<file path="src/rtl/mips_mem_arbiter.sv">
// Single-port memory arbiter for the MIPS_32 core: loader > data > fetch, with a fetch starvation guard.
// Define MEM_ARB_STATS_EN to build the saturating contention counter on conflict_cnt.
module mips_mem_arbiter #(
    parameter int AW         = 10,
    parameter int MEM_LAT    = 1,
    parameter int STARVE_MAX = 3
) (
    input  logic          clk1,
    input  logic          rst,
    input  logic          halted,
    input  logic          if_req,
    input  logic [AW-1:0] if_addr,
    output logic          if_ack,
    output logic [31:0]   if_rdata,
    input  logic          dm_req,
    input  logic          dm_we,
    input  logic [AW-1:0] dm_addr,
    input  logic [31:0]   dm_wdata,
    output logic          dm_ack,
    output logic [31:0]   dm_rdata,
    input  logic          ld_req,
    input  logic [AW-1:0] ld_addr,
    input  logic [31:0]   ld_wdata,
    output logic          ld_ack,
    output logic          mem_en,
    output logic          mem_we,
    output logic [AW-1:0] mem_addr,
    output logic [31:0]   mem_wdata,
    input  logic [31:0]   mem_rdata,
    output logic          busy,
    output logic [15:0]   conflict_cnt
);

    typedef enum logic [1:0] {IDLE, ACCESS, RESP} state_t;
    typedef enum logic [1:0] {SRC_IF, SRC_DM, SRC_LD} src_t;

    localparam int              SW         = (STARVE_MAX < 1) ? 1 : $clog2(STARVE_MAX + 1);
    localparam logic [SW-1:0]   STARVE_TOP = SW'(STARVE_MAX);
    localparam logic [1:0]      LAT_TOP    = 2'(MEM_LAT - 1);

    state_t        state_q, state_d;
    src_t          src_q, src_d;
    logic [1:0]    lat_q, lat_d;
    logic [SW-1:0] starve_q, starve_d;
    logic          mem_en_q, mem_en_d;
    logic          mem_we_q, mem_we_d;
    logic [AW-1:0] mem_addr_q, mem_addr_d;
    logic [31:0]   mem_wdata_q, mem_wdata_d;

    logic el_ld, el_dm, el_if, any_el, if_wins;
    src_t grant_src;

    assign el_ld   = ld_req & halted;
    assign el_dm   = dm_req;
    assign el_if   = if_req;
    assign any_el  = el_ld | el_dm | el_if;
    // A starved fetch overtakes data traffic, but never the loader.
    assign if_wins   = el_if & (~el_dm | (starve_q == STARVE_TOP));
    assign grant_src = el_ld ? SRC_LD : (if_wins ? SRC_IF : SRC_DM);

    always_comb begin
        // NOTE: every always_comb target gets a default first so no path can infer a latch.
        state_d     = state_q;
        src_d       = src_q;
        lat_d       = lat_q;
        starve_d    = starve_q;
        mem_en_d    = 1'b0;
        mem_we_d    = 1'b0;
        mem_addr_d  = mem_addr_q;
        mem_wdata_d = mem_wdata_q;
        case (state_q)
            IDLE: begin
                if (any_el) begin
                    src_d    = grant_src;
                    mem_en_d = 1'b1;
                    lat_d    = '0;
                    state_d  = ACCESS;
                    case (grant_src)
                        SRC_LD: begin
                            mem_we_d    = 1'b1;
                            mem_addr_d  = ld_addr;
                            mem_wdata_d = ld_wdata;
                        end
                        SRC_DM: begin
                            mem_we_d    = dm_we;
                            mem_addr_d  = dm_addr;
                            mem_wdata_d = dm_wdata;
                        end
                        default: mem_addr_d = if_addr;
                    endcase
                    if (grant_src == SRC_IF)
                        starve_d = '0;
                    else if (el_if && (starve_q != STARVE_TOP))
                        starve_d = starve_q + 1'b1;
                end
            end
            ACCESS: begin
                if (lat_q == LAT_TOP)
                    state_d = RESP;
                else
                    lat_d = lat_q + 1'b1;
            end
            RESP:    state_d = IDLE;
            default: state_d = IDLE;
        endcase
    end

    // NOTE: sequential state uses non-blocking assignments so every flop samples pre-edge values.
    always_ff @(posedge clk1 or posedge rst) begin
        if (rst) begin
            state_q     <= IDLE;
            src_q       <= SRC_IF;
            lat_q       <= '0;
            starve_q    <= '0;
            mem_en_q    <= 1'b0;
            mem_we_q    <= 1'b0;
            mem_addr_q  <= '0;
            mem_wdata_q <= '0;
        end else begin
            state_q     <= state_d;
            src_q       <= src_d;
            lat_q       <= lat_d;
            starve_q    <= starve_d;
            mem_en_q    <= mem_en_d;
            mem_we_q    <= mem_we_d;
            mem_addr_q  <= mem_addr_d;
            mem_wdata_q <= mem_wdata_d;
        end
    end

    assign mem_en    = mem_en_q;
    assign mem_we    = mem_we_q;
    assign mem_addr  = mem_addr_q;
    assign mem_wdata = mem_wdata_q;
    assign busy      = (state_q != IDLE);
    assign if_ack    = (state_q == RESP) && (src_q == SRC_IF);
    assign dm_ack    = (state_q == RESP) && (src_q == SRC_DM);
    assign ld_ack    = (state_q == RESP) && (src_q == SRC_LD);
    assign if_rdata  = if_ack ? mem_rdata : '0;
    assign dm_rdata  = dm_ack ? mem_rdata : '0;

`ifdef MEM_ARB_STATS_EN
    logic [15:0] conflict_q, conflict_d;
    logic        contended;

    assign contended = (el_ld & el_dm) | (el_ld & el_if) | (el_dm & el_if);

    always_comb begin
        conflict_d = conflict_q;
        if ((state_q == IDLE) && contended && (conflict_q != 16'hFFFF))
            conflict_d = conflict_q + 16'd1;
    end

    always_ff @(posedge clk1 or posedge rst) begin
        if (rst) conflict_q <= '0;
        else     conflict_q <= conflict_d;
    end

    assign conflict_cnt = conflict_q;
`else
    assign conflict_cnt = '0;
`endif

endmodule

</file>
<file path="config.mk">
export PLATFORM = asap7
export DESIGN_NAME = mips_mem_arbiter
export DESIGN_NICKNAME = d
export VERILOG_FILES = /design/src/rtl/mips_mem_arbiter.sv
export SDC_FILE = /design/constraint.sdc
export NUM_CORES = 1
export LEC_CHECK = 0
export BUFFER_PORTS_ARGS = -buffer_cell BUFx4_ASAP7_75t_R
export CAP_MARGIN = 15
export CORE_MARGIN = 1
export CORE_UTILIZATION = 48
export CORNER = BC
export CTS_CLUSTER_DIAMETER = 5
export CTS_CLUSTER_SIZE = 24
export DETAILED_ROUTE_END_ITERATION = 8
export PLACE_DENSITY = 0.95
export SLEW_MARGIN = 20
export SYNTH_ARGS = -nofsm -noshare
export SYNTH_HDL_FRONTEND = slang
export SYNTH_SLANG_ARGS = --single-unit
</file>
<file path="constraint.sdc">
# times in ps, capacitances in fF
create_clock -name clk1 -period 400 [get_ports clk1]
set_clock_uncertainty 15 [all_clocks]
set_input_delay 0 -clock clk1 [delete_from_list [all_inputs] [get_ports clk1]]
set_output_delay 0 -clock clk1 [all_outputs]
set_load 0.5 [all_outputs]
</file>
# After elaboration in Yosys (flattened, before gate mapping)
# Index checks and enable logic that the tools add are counted.
# totals
reg_bits	52
out_inout_bits	128
word_cells	63
# op_classes
eq_ne	11
n_mux	19
n_bitwise	6
add_sub_neg	2
n_reduce_logical	17
# ops
operator	n
2-to-1 mux 32 bit	2
one-hot mux 32 bit (2 select lines)	1
one-hot mux 10 bit (2 select lines)	1
2-to-1 mux 2 bit	7
AND reduction 3 bit	3
== test 2 bit (second input constant)	4
zero test 2 bit	4
inequality test 2 bit (second input constant)	4
one-hot mux 2 bit (2 select lines)	2
nonzero test 2 bit	4
== test 2 x 1 -> 1 bit (second input constant)	3
2-to-1 mux 1 bit	5
adder 2 x 1 -> 2 bit (second input constant)	2
logical AND 1 bit	4
AND reduction 2 bit	2
OR 1 bit	3
bitwise AND 1 bit	2
one-hot mux 1 bit (2 select lines)	1
inverter 1 bit	1

# Logic depth before layout (Yosys ltp)
# Gate-level depths: netlist of the first run.
# logic_depth
depth_word	9
ltp_mapped	6
ltp_nobuf	5

# Worst setup path before layout of the first run
# Ideal clock, no wire load.
# synth_path
path_kind	reg-to-reg
start	register starve_q[1]
end	register mem_wdata_q[26], in the netlist mem_wdata[26]
path_buffers	2
period_less_slack_ps	190.3
setup_time_ps	15.4
path_stages_with_launch	7
t_arrival_ps	159.9
setup_slack_ps	209.7
path_cell_list	DFFASRHQNx1 > OAI21x1 > AO21x1 > BUFx2 > BUFx2 > OA211x2 > AOI22x1
# synth_between
elab_chain_cells	8
elab_cells_between_ends	10
# synth_rtl
item	line	text
start: declaration	44	logic [SW-1:0] starve_q, starve_d;
start signal: assignment	123	starve_q <= starve_d;
== test 2 bit *	58	assign if_wins = el_if & (~el_dm | (starve_q == STARVE_TOP));
OR 1 bit *	58	
bitwise AND 1 bit *	58	
2-to-1 mux 1 bit *	59	assign grant_src = el_ld ? SRC_LD : (if_wins ? SRC_IF : SRC_DM);
2-to-1 mux 2 bit *	59	
== test 2 x 1 -> 1 bit or == test 2 bit (tied branches)	78	case (grant_src)
nonzero test 2 bit (no line)	--	
AND reduction 3 bit (no line)	--	
end signal: assignment	127	mem_wdata_q <= mem_wdata_d;
end: declaration	48	logic [31:0] mem_wdata_q, mem_wdata_d;
# Every way passes the cells marked *; elsewhere a longest branch is shown, timed or not.
# A chain may end at the register's enable or synchronous reset.

# Worst setup path after layout of the first run
# layout_path
start	register state_q[0]
end	output port if_rdata[15]
# layout_between
elab_chain_cells	3
# layout_rtl
item	line	text
start: declaration	41	state_t state_q, state_d;
start signal: assignment	120	state_q <= state_d;
== test 2 bit	136	assign if_ack = (state_q == RESP) && (src_q == SRC_IF);
logical AND 1 bit	136	
2-to-1 mux 32 bit	139	assign if_rdata = if_ack ? mem_rdata : '0;
end: declaration	14	output logic [31:0] if_rdata,
# Every way passes these cells.

==> impl_metrics.csv, run 1 <==
group,metric,value,unit
finish,drive_gt1_frac,0.665,
timing,whs,-2.42,ps
logic_synthesis,synthArstFlopShare,1.00,
floorplanning,die-width,12.3,um
logic_synthesis,yosys_most_used_dff,"DFFASRHQNx1",
cts,cts_resized,0,
power_and_ir_drop,ir_drop,7.08,mV
outcome,failed_checks,"hold timing",
cts,cts_sinks,52,
critical_path,setup.worst_path.start_class,"flip-flop",
hold_path,hold_depth,6,
floorplanning,initial_core_util,0.498,
placed_design,post-place-cells,753,
floorplanning,die_y,12.3,um
global_routing,grt_first_pass_wirelength,2950,um
critical_path,worstRegToRegCells,7,
critical_path,cp_max_fo,33,
critical_path,r2r_start,"starve_q[0]",
critical_path,critPathKind,"reg2out",
placed_design,dp_hpwl,1210,um
logic_synthesis,yosys_warnings,1,
cts,clk_pin_slew,39,ps
power_and_ir_drop,total_power,1.51,mW
finish,fin_util,0.928,
cts,cts_htree_levels,2,
hold_path,hold_class,"in2reg",
drt,wirelength,2360,um
finish,syn_to_final_growth,86.5,%
finish,final_cell_count_no_fill,988,
timing,period_needed,282,ps
drt,drc,0,
job,cap_viol_max_count,0,
drt,dr.pass1.iters,4,
critical_path,end_kind,"output pin",
logic_synthesis,yosysSeqAreaShare,0.386,
critical_path,r2r_slack,121,ps
logic_synthesis,postSynthAreaPerCell,0.125,um2
timing,hold_viol,12,
timing,fmax,3.55,GHz
cts,tritoncts,"done",
finish,fin_area,95.1,um2
critical_path,arrival,267,ps
cts,numCtsBuffers,5,
logic_synthesis,ys_types,22,
power_and_ir_drop,leakage,57.1,nW
global_routing,grt_max_degree,38,
drt,via_per_inst,6.56,
timing,worst_pin_slew,211,ps
cts,cts-root-buf,"BUFx2",
floorplanning,rows,37,
placed_design,placed_area,77.9,um2
finish,diodes,0,
drt,drt_iter0_drc,132,
global_routing,grt_pass1_vias,5794,
finish,layout_commonest_cell,"BUFx4",
drt,vias,6481,
placed_design,gp_congestion,0.544,
hold_path,holdPathEnd,"mem_wdata[6]",
logic_synthesis,syn_inst,409,
logic_synthesis,synth.ff_latch_count,52,
timing,rsz0062_at_grt,"false",
global_routing,track_usage,0.153,
finish,final_cell_mix,"BUFx4 (244), BUFx2 (233), INVx1 (85)",
critical_path,critPathRequiredTime,385,ps
finish,finalNetCount,1046,
critical_path,r2r_end,"mem_wdata[30]",
floorplanning,io_pins,261,
drt,avgRoutedWirePerCell,2.39,um
global_routing,gr-total-overflow,0,
floorplanning,dieArea,152,um2
outcome,status,"finished with violations",
timing,worst_slack,118,ps
logic_synthesis,syn_area,51.0,um2
timing,fin_crit_sh,0.704,
floorplanning,core,102,um2
placed_design,numPortBuffers,244,
hold_path,hp-start,"dm_wdata[6]",
drt,final_antenna_net_count,0,
timing,finalMaxSlewViolations,0,
power_and_ir_drop,power_density,15800,mW/mm2
timing,fin_tns_setup,0,ps
timing,slew_headroom,0.340,
cts,insertion_delay,44,ps
cts,cts_buffer_depth,2,
placed_design,place_ws,156,ps
timing,setup_viol,0,
worst max path at each step:
stage | end | slack, ps | from
6_report | if_rdata[15] | 118 | state_q[0]
3_5_place_dp | mem_wdata[29] | 156 | starve_q[1]
3_3_place_gp | mem_wdata[10] | 162 | starve_q[1]
5_1_grt | if_rdata[15] | 113 | state_q[0]
2_1_floorplan | mem_wdata[26] | 210 | starve_q[1]
4_1_cts | dm_rdata[12] | 130 | state_q[0]
registers in the layout (all words and copies together) (netlist names):
signal and count:
mem_we 1, mem_en 1, mem_addr 10, starve_q 2
mem_wdata 32, lat_q 2, state_q 2, src_q 2
worst max-delay path: stages (launching register included):
cell and delay, ps:
DFFASRHQNx1 54, INVx1 14, NOR2x1 14, AND3x1 79
AND2x2 32, BUFx4 18
synth_stat cells (all sizes together), types with 3 or more instances:
| cell type | n | area, um2 |
|---|---|---|
| OA21 | 11 | 1.12 |
| OAI21 | 3 | 0.350 |
| AOI22 | 32 | 4.67 |
| AND2 | 68 | 5.95 |
| INV | 86 | 3.81 |
| DFFASRHQN | 52 | 19.7 |
| NAND2 | 46 | 4.08 |
| AND3 | 9 | 0.787 |
| BUF | 44 | 3.53 |
| OA211 | 33 | 3.85 |
| AO222 | 10 | 1.75 |
| AO21 | 6 | 0.525 |
layer usage:
metal | track usage | wire length (um)
M6 | 0 | 0
M4 | 0.0394 | 312
M2 | 0.274 | 562
M3 | 0.346 | 1240
M7 | 0 | 4
M5 | 0.0858 | 243
cells by family after synthesis:
| logic type | after synthesis | synth area share |
|---|---|---|
| buf+inv | 130 | 0.144 |
| simple gates | 126 | 0.219 |
| compound gates | 99 | 0.249 |
| flops | 52 | 0.386 |
| other cells | 2 | 0.00171 |
layout make-up:
class,instances,area (um2)
clock inverters,1,0.0729
flip-flops and latches,52,19.7
repair buffers,475,41.9
fillers,299,7.35
well taps,74,2.16
multi-input cells,225,23.9
tie cells,68,2.97
clock buffers,7,0.671
inverters,86,3.81
report_power, final:
group	internal, mW	total (mW)	leakage [nW]	switching, mW
clock network	0.0390	0.107	0.538	0.0681
registers	0.344	0.433	6.23	0.0894
logic	0.579	0.966	50.3	0.387
what timing repair did:
item,CTS,global route
endpoints found under the setup margin,0,0
endpoints found under the hold margin,79,52
setup buffers,0,0
hold buffers,155,72
Note: power is estimated with default switching activity, not from simulation.
==> run 2: changes to the inputs <==
--- a/config.mk
+++ b/config.mk
@@ -5,15 +5,16 @@
 export SDC_FILE = /design/constraint.sdc
 export NUM_CORES = 1
 export LEC_CHECK = 0
+export ABC_AREA = 1
 export BUFFER_PORTS_ARGS = -buffer_cell BUFx4_ASAP7_75t_R
 export CAP_MARGIN = 15
 export CORE_MARGIN = 1
-export CORE_UTILIZATION = 48
+export CORE_UTILIZATION = 47
 export CORNER = BC
 export CTS_CLUSTER_DIAMETER = 5
 export CTS_CLUSTER_SIZE = 24
 export DETAILED_ROUTE_END_ITERATION = 8
-export PLACE_DENSITY = 0.95
+export PLACE_DENSITY = 0.91
 export SLEW_MARGIN = 20
 export SYNTH_ARGS = -nofsm -noshare
 export SYNTH_HDL_FRONTEND = slang
==> constraint.sdc (replaced) <==
# times in ps, capacitances in fF
create_clock -name clk1 -period 260 [get_ports clk1]
set_clock_uncertainty 15 [all_clocks]
set_input_delay 0 -clock clk1 [delete_from_list [all_inputs] [get_ports clk1]]
set_output_delay 0 -clock clk1 [all_outputs]
set_load 0.5 [all_outputs]
==> run 2 against run 1 <==
  * The run ends with hold timing, setup timing unresolved
  * Design area is 14% higher
  * Core utilization is 5.0 points lower
  * Synthesized area is 15% higher
  * Clock power is 75% higher
  * Wire length is 5.4% higher
  * Power is 57% higher
  * Worst hold slack better by 1.2 ps
  * Via count is 12% higher
  * Clock-buffer cell count stayed put
  * Global-route usage is 1.5 points lower
  * Sequential cell count stayed put
  * Critical path type is now reg2reg
  * Critical endpoint is now mem_wdata[19]
==> impl_metrics.csv, run 2 <==
group,metric,value,unit
outcome,status,"finished with violations",
outcome,failed_checks,"hold timing, setup timing",
cts,insertion_delay,46,ps
finish,syn_to_final_growth,84.5,%
logic_synthesis,yosys_warnings,1,
placed_design,dp_hpwl,1310,um
drt,dr.pass1.iters,4,
critical_path,cp_max_fo,26,
logic_synthesis,synth.largest_area_cell,"DFFASRHQNx1",
placed_design,gp_congestion,0.571,
logic_synthesis,yosysMostFrequentCell,"AOI21x1",
logic_synthesis,postSynthAreaPerCell,0.117,um2
critical_path,setup.worst_path.start_class,"flip-flop",
critical_path,cp_cell_sequence,"OAI21x1 -> NAND2x1 -> OAI21x1 -> BUFx6f -> NOR2x1 -> AOI21x1 -> BUFx2",
job,cap_viol_max_count,0,
global_routing,track_usage,0.138,
cts,cts_sinks,52,
logic_synthesis,ys_types,18,
drt,wirelength,2490,um
power_and_ir_drop,leakage,62.4,nW
cts,numCtsBuffers,5,
timing,fin_crit_sh,1.01,
logic_synthesis,synthArstFlopShare,1.00,
critical_path,crit_top_cell,"OAI21x1",
critical_path,cp_slowest_stage_delay,62,ps
timing,period_needed,262,ps
critical_path,critPathKind,"reg2reg",
power_and_ir_drop,power_density,21900,mW/mm2
logic_synthesis,synth_commonest_cells,"AOI21x1 (129), INVx1 (87), AND2x2 (66), DFFASRHQNx1 (52), NOR2x1 (48)",
timing,whs,-1.26,ps
global_routing,gr-total-overflow,0,
timing,hold_viol,2,
global_routing,grt_pass1_vias,6236,
drt,via_per_inst,6.29,
finish,finalNetCount,1199,
floorplanning,die-width,13.2,um
timing,worst_pin_slew,134,ps
power_and_ir_drop,ir_drop,11.5,mV
timing,fin_tns_setup,-6.76,ps
floorplanning,core,123,um2
critical_path,end_kind,"flip-flop",
floorplanning,initial_core_util,0.476,
finish,drive_gt1_frac,0.580,
logic_synthesis,yosys_most_used_dff,"DFFASRHQNx1",
timing,worst_slack,-1.91,ps
cts,clk_pin_slew,24,ps
drt,avgRoutedWirePerCell,2.17,um
logic_synthesis,synth.ff_latch_count,52,
critical_path,cp_slowest_cell,"DFFASRHQNx1",
drt,final_antenna_net_count,0,
floorplanning,dieArea,173,um2
logic_synthesis,yosys-top-cells-area,"DFFASRHQNx1 (34%), AOI21x1 (26%), AND2x2 (9.8%)",
drt,vias,7229,
cts,tritoncts,"done",
floorplanning,die_y,13.2,um
critical_path,critPathRequiredTime,278,ps
finish,largest_register_ffs,32,
cts,cts-root-buf,"BUFx4",
hold_path,hold_class,"in2reg",
power_and_ir_drop,total_power,2.36,mW
cts,postCtsSetupRepairBufs,0,
critical_path,arrival,280,ps
cts,cts_htree_levels,2,
finish,fin_util,0.878,
placed_design,numPortBuffers,244,
cts,cts_buffer_depth,2,
timing,slew_headroom,0.581,
floorplanning,rows,41,
timing,setup_viol,8,
logic_synthesis,synth_top_area_frac,0.336,
drt,drc,0,
timing,finalMaxSlewViolations,0,
finish,final_cell_mix,"BUFx2 (283), BUFx4 (249), AOI21x1 (129)",
global_routing,grt_first_pass_wirelength,3130,um
finish,layout_commonest_cell,"BUFx2",
logic_synthesis,syn_inst,500,
logic_synthesis,yosysSeqAreaShare,0.336,
finish,diodes,0,
logic_synthesis,syn_area,58.6,um2
global_routing,grt_max_degree,53,
timing,fmax,3.82,GHz
drt,drt_iter0_drc,101,
floorplanning,io_pins,261,
run 2: cell count changes after synthesis, sizes merged, moves of 5 or more:
cell   change
AOI21    +127
AND3       +5
AOI22     -32
NOR2      +46
OA21      -10
NAND2      -7
AO222     -10
OA211     -33
run 2: worst paths after layout:
path / startpoint / end / slack, ps / cells past startpoint
worst max-delay path: starve_q[0] / mem_wdata[19] / -2 / 7
worst min-delay path: ld_req / mem_addr[8] / -1 / 6
worst max register to register: starve_q[0] / mem_wdata[19] / -2 / 7
worst min register to register: lat_q[1] / lat_q[1] / 30 / 1
max in group asynchronous: rst / mem_wdata[19] / 181 / 6
min in group asynchronous: rst / mem_wdata[13] / 12 / 6
run 2: final cells by class:
type,instances,area [um2]
tap,82,2.39
fill,393,15.0
tie,68,2.97
multi-input combinational,311,31.4
clock inverter,1,0.0729
inverter,88,3.86
timing repair buffer,540,46.8
clock buffer,7,0.860
sequential,52,19.7
run 2: timing repair:
item,in CTS,in global routing
endpoints found under the setup margin,0,18
hold endpoints to repair,99,49
gates resized for setup,0,1
hold buffers,174,109
run 2: cells by family after synthesis:
logic type / synth area share
flops: 0.336
other cells: 0.00149
simple gates: 0.256
compound gates: 0.278
buf+inv: 0.126
xor+xnor: 0.00273
run 2: power by group:
group,switching [mW],internal [mW]
Clock,0.104,0.0832
Combinational,0.761,0.798
Sequential,0.0809,0.537
run 2: layer usage:
layer,vias up,GRT usage,wire length [um]
M5,0,0.0506,165
M1,2583,-,-
M3,854,0.295,1270
M4,169,0.0581,349
M7,-,0,0
M6,0,0,0
M2,3623,0.273,702
run 2: critical path, delay by kind of cell, from the launching register on:
kind / cells / cell delay [ps]
compound gates: 3 / 75
buf+inv: 2 / 46
flops: 1 / 62
simple gates: 2 / 35
run 2: stage by stage:
step / cells / instance area [um2] / worst slack, ps
final: 1149 / 108 / -1.91
after global routing: 1149 / 108 / -3.48
after CTS: 1040 / 100 / 4.83
after detailed placement: 858 / 86.6 / 35.6
after global placement: 858 / 86.6 / 39.1
after floorplan: 566 / 61.5 / 55.5
==> run 3: changes to the inputs <==
--- a/config.mk
+++ b/config.mk
@@ -8,13 +8,14 @@
 export ABC_AREA = 1
 export BUFFER_PORTS_ARGS = -buffer_cell BUFx4_ASAP7_75t_R
 export CAP_MARGIN = 15
+export CORE_ASPECT_RATIO = 0.75
 export CORE_MARGIN = 1
 export CORE_UTILIZATION = 47
 export CORNER = BC
 export CTS_CLUSTER_DIAMETER = 5
 export CTS_CLUSTER_SIZE = 24
 export DETAILED_ROUTE_END_ITERATION = 8
-export PLACE_DENSITY = 0.91
+export PLACE_DENSITY_LB_ADDON = 0.15
 export SLEW_MARGIN = 20
 export SYNTH_ARGS = -nofsm -noshare
 export SYNTH_HDL_FRONTEND = slang
==> run 3 against run 2 <==
  * The run now ends clean
  * Sequential power shrank 2%
  * Power shrank 0.84%
  * Critical path type unchanged
  * Sequential cell count is the same
  * Combinational power is essentially flat
==> impl_metrics.csv, run 3 (synthesis gave the netlist of run 2 again) <==
group,metric,value,unit
critical_path,critPathRequiredTime,280,ps
global_routing,grt_max_degree,53,
finish,fillers,442,
floorplanning,rows,35,
cts,cts_htree_levels,2,
placed_design,dp_hpwl,1330,um
finish,multi_input_area,31.4,um2
placed_design,gp_congestion,0.577,
finish,seq_area,19.7,um2
power_and_ir_drop,leakage,62.6,nW
critical_path,cp_max_fo,7,
power_and_ir_drop,p_int,1.44,mW
power_and_ir_drop,switching_share,0.385,
floorplanning,initial_core_util,0.483,
drt,wl_m3,1120,um
critical_path,worstRegToRegCells,9,
power_and_ir_drop,pwr-share-seq,0.259,
drt,wirelength,2180,um
floorplanning,die-width,14.9,um
cts,cts-root-buf,"BUFx4",
finish,largest_register_ffs,32,
finish,diodes,0,
critical_path,critPathKind,"reg2reg",
timing,fmax,3.92,GHz
drt,avgRoutedWirePerCell,1.91,um
power_and_ir_drop,comb_power_share,0.657,
drt,drt_iter0_drc,99,
cts,numCtsBuffers,5,
floorplanning,dieArea,174,um2
global_routing,grt_first_pass_wirelength,2950,um
drt,wl_m2,654,um
timing,whs,0.139,ps
critical_path,r2r_slack,5,ps
power_and_ir_drop,ir_drop,6.83,mV
placed_design,numPortBuffers,244,
cts,tritoncts,"done",
critical_path,arrival,275,ps
timing,period_needed,255,ps
drt,dr.pass1.iters,4,
critical_path,setup.worst_path.start_class,"flip-flop",
drt,wl_m4,247,um
cts,clk_pin_slew,23,ps
drt,vias,6852,
placed_design,place_ws,47.3,ps
outcome,status,"complete, no violations",
power_and_ir_drop,switching_power,0.903,mW
hold_path,hold_class,"in2reg",
critical_path,r2r_start,"state_q[0]",
timing,slew_headroom,0.590,
placed_design,placed_area,86.4,um2
critical_path,end_kind,"flip-flop",
critical_path,startpoint,"state_q[0]",
global_routing,track_usage,0.129,
timing,finalMaxSlewViolations,0,
floorplanning,die_y,11.7,um
timing,worst_pin_slew,131,ps
finish,final_cell_mix,"BUFx2 (283), BUFx4 (249), AOI21x1 (129)",
finish,fin_area,108,um2
cts,cts_buffer_depth,2,
timing,fin_crit_sh,0.982,
power_and_ir_drop,power_frac_clock,0.084,
power_and_ir_drop,power_density,21700,mW/mm2
global_routing,grt_pass1_vias,6192,
cts,cts_resized,0,
drt,via_per_inst,6.01,
job,cap_viol_max_count,0,
finish,drive_gt1_frac,0.580,
cts,cts_sinks,52,
cts,insertion_delay,45,ps
hold_path,hp-start,"dm_req",
finish,layout_commonest_cell,"BUFx2",
power_and_ir_drop,total_power,2.34,mW
floorplanning,core,121,um2
drt,final_antenna_net_count,0,
critical_path,crit_path_end,"mem_addr[6]",
floorplanning,io_pins,261,
critical_path,r2r_end,"mem_addr[6]",
timing,worst_slack,4.79,ps
drt,drc,0,
global_routing,gr-total-overflow,0,
finish,finalNetCount,1202,
timing,setup_viol,0,
timing,fin_tns_setup,0,ps
timing,hold_viol,0,
finish,syn_to_final_growth,84.2,%
-- run 3: repair_timing --
item                                   CTS  global route
hold buffers                           173           110
setup endpoints to repair                0             0
endpoints found under the hold margin   99            46
setup buffers                            0             0
-- run 3: how the worst min path moves through the flow --
stage / to / slack (ps) / cells after the start
floorplan: mem_addr[0] / -12 / 2
global placement: mem_addr[9] / 6 / 3
detailed placement: mem_addr[6] / 6 / 3
CTS: mem_addr[5] / -32 / 4
global route: mem_en / -0.2 / 4
finish: mem_en / 0.1 / 4
-- run 3: worst max-delay path: stages (launching register included) --
cell	delay (ps)
DFFASRHQNx1	57
NAND2x1	25
AOI21x1	20
INVx1	34
BUFx3	29
AOI21x1	9
BUFx2	18
AOI21x1	9
BUFx2	15
BUFx2	12
-- run 3: area by class of cell --
class,count,area share
Tie cell,68,0.0275
Clock inverter,1,0.000945
Sequential cell,52,0.182
Clock buffer,7,0.00850
Multi-Input combinational cell,311,0.291
Inverter,88,0.0358
Tap cell,70,0.0189
Timing Repair Buffer,543,0.435
-- run 3: routing by layer --
metal,track usage,share of wire,up-vias
M1,-,-,2589
M2,0.260,0.30,3480
M3,0.274,0.51,607
M4,0.0510,0.11,176
M5,0.0460,0.071,0
M6,0,0,0
M7,0,0,-
-- run 3: power by group through the flow --
stage,Sequential [mW],Clock (mW),Combinational [mW]
final,0.607,0.197,1.54
after CTS,0.604,0.198,1.42
after floorplan,0.607,0,0.767
after global routing,0.614,0.203,1.60
after global placement,0.611,0,1.18
after detailed placement,0.614,0,1.19
-- run 3: metrics by stage --
step,util,instances
after floorplan,-,566
after global placement,0.711,849
after detailed placement,0.711,849
after CTS,0.824,1030
after global routing,0.890,1140
final,0.890,1140
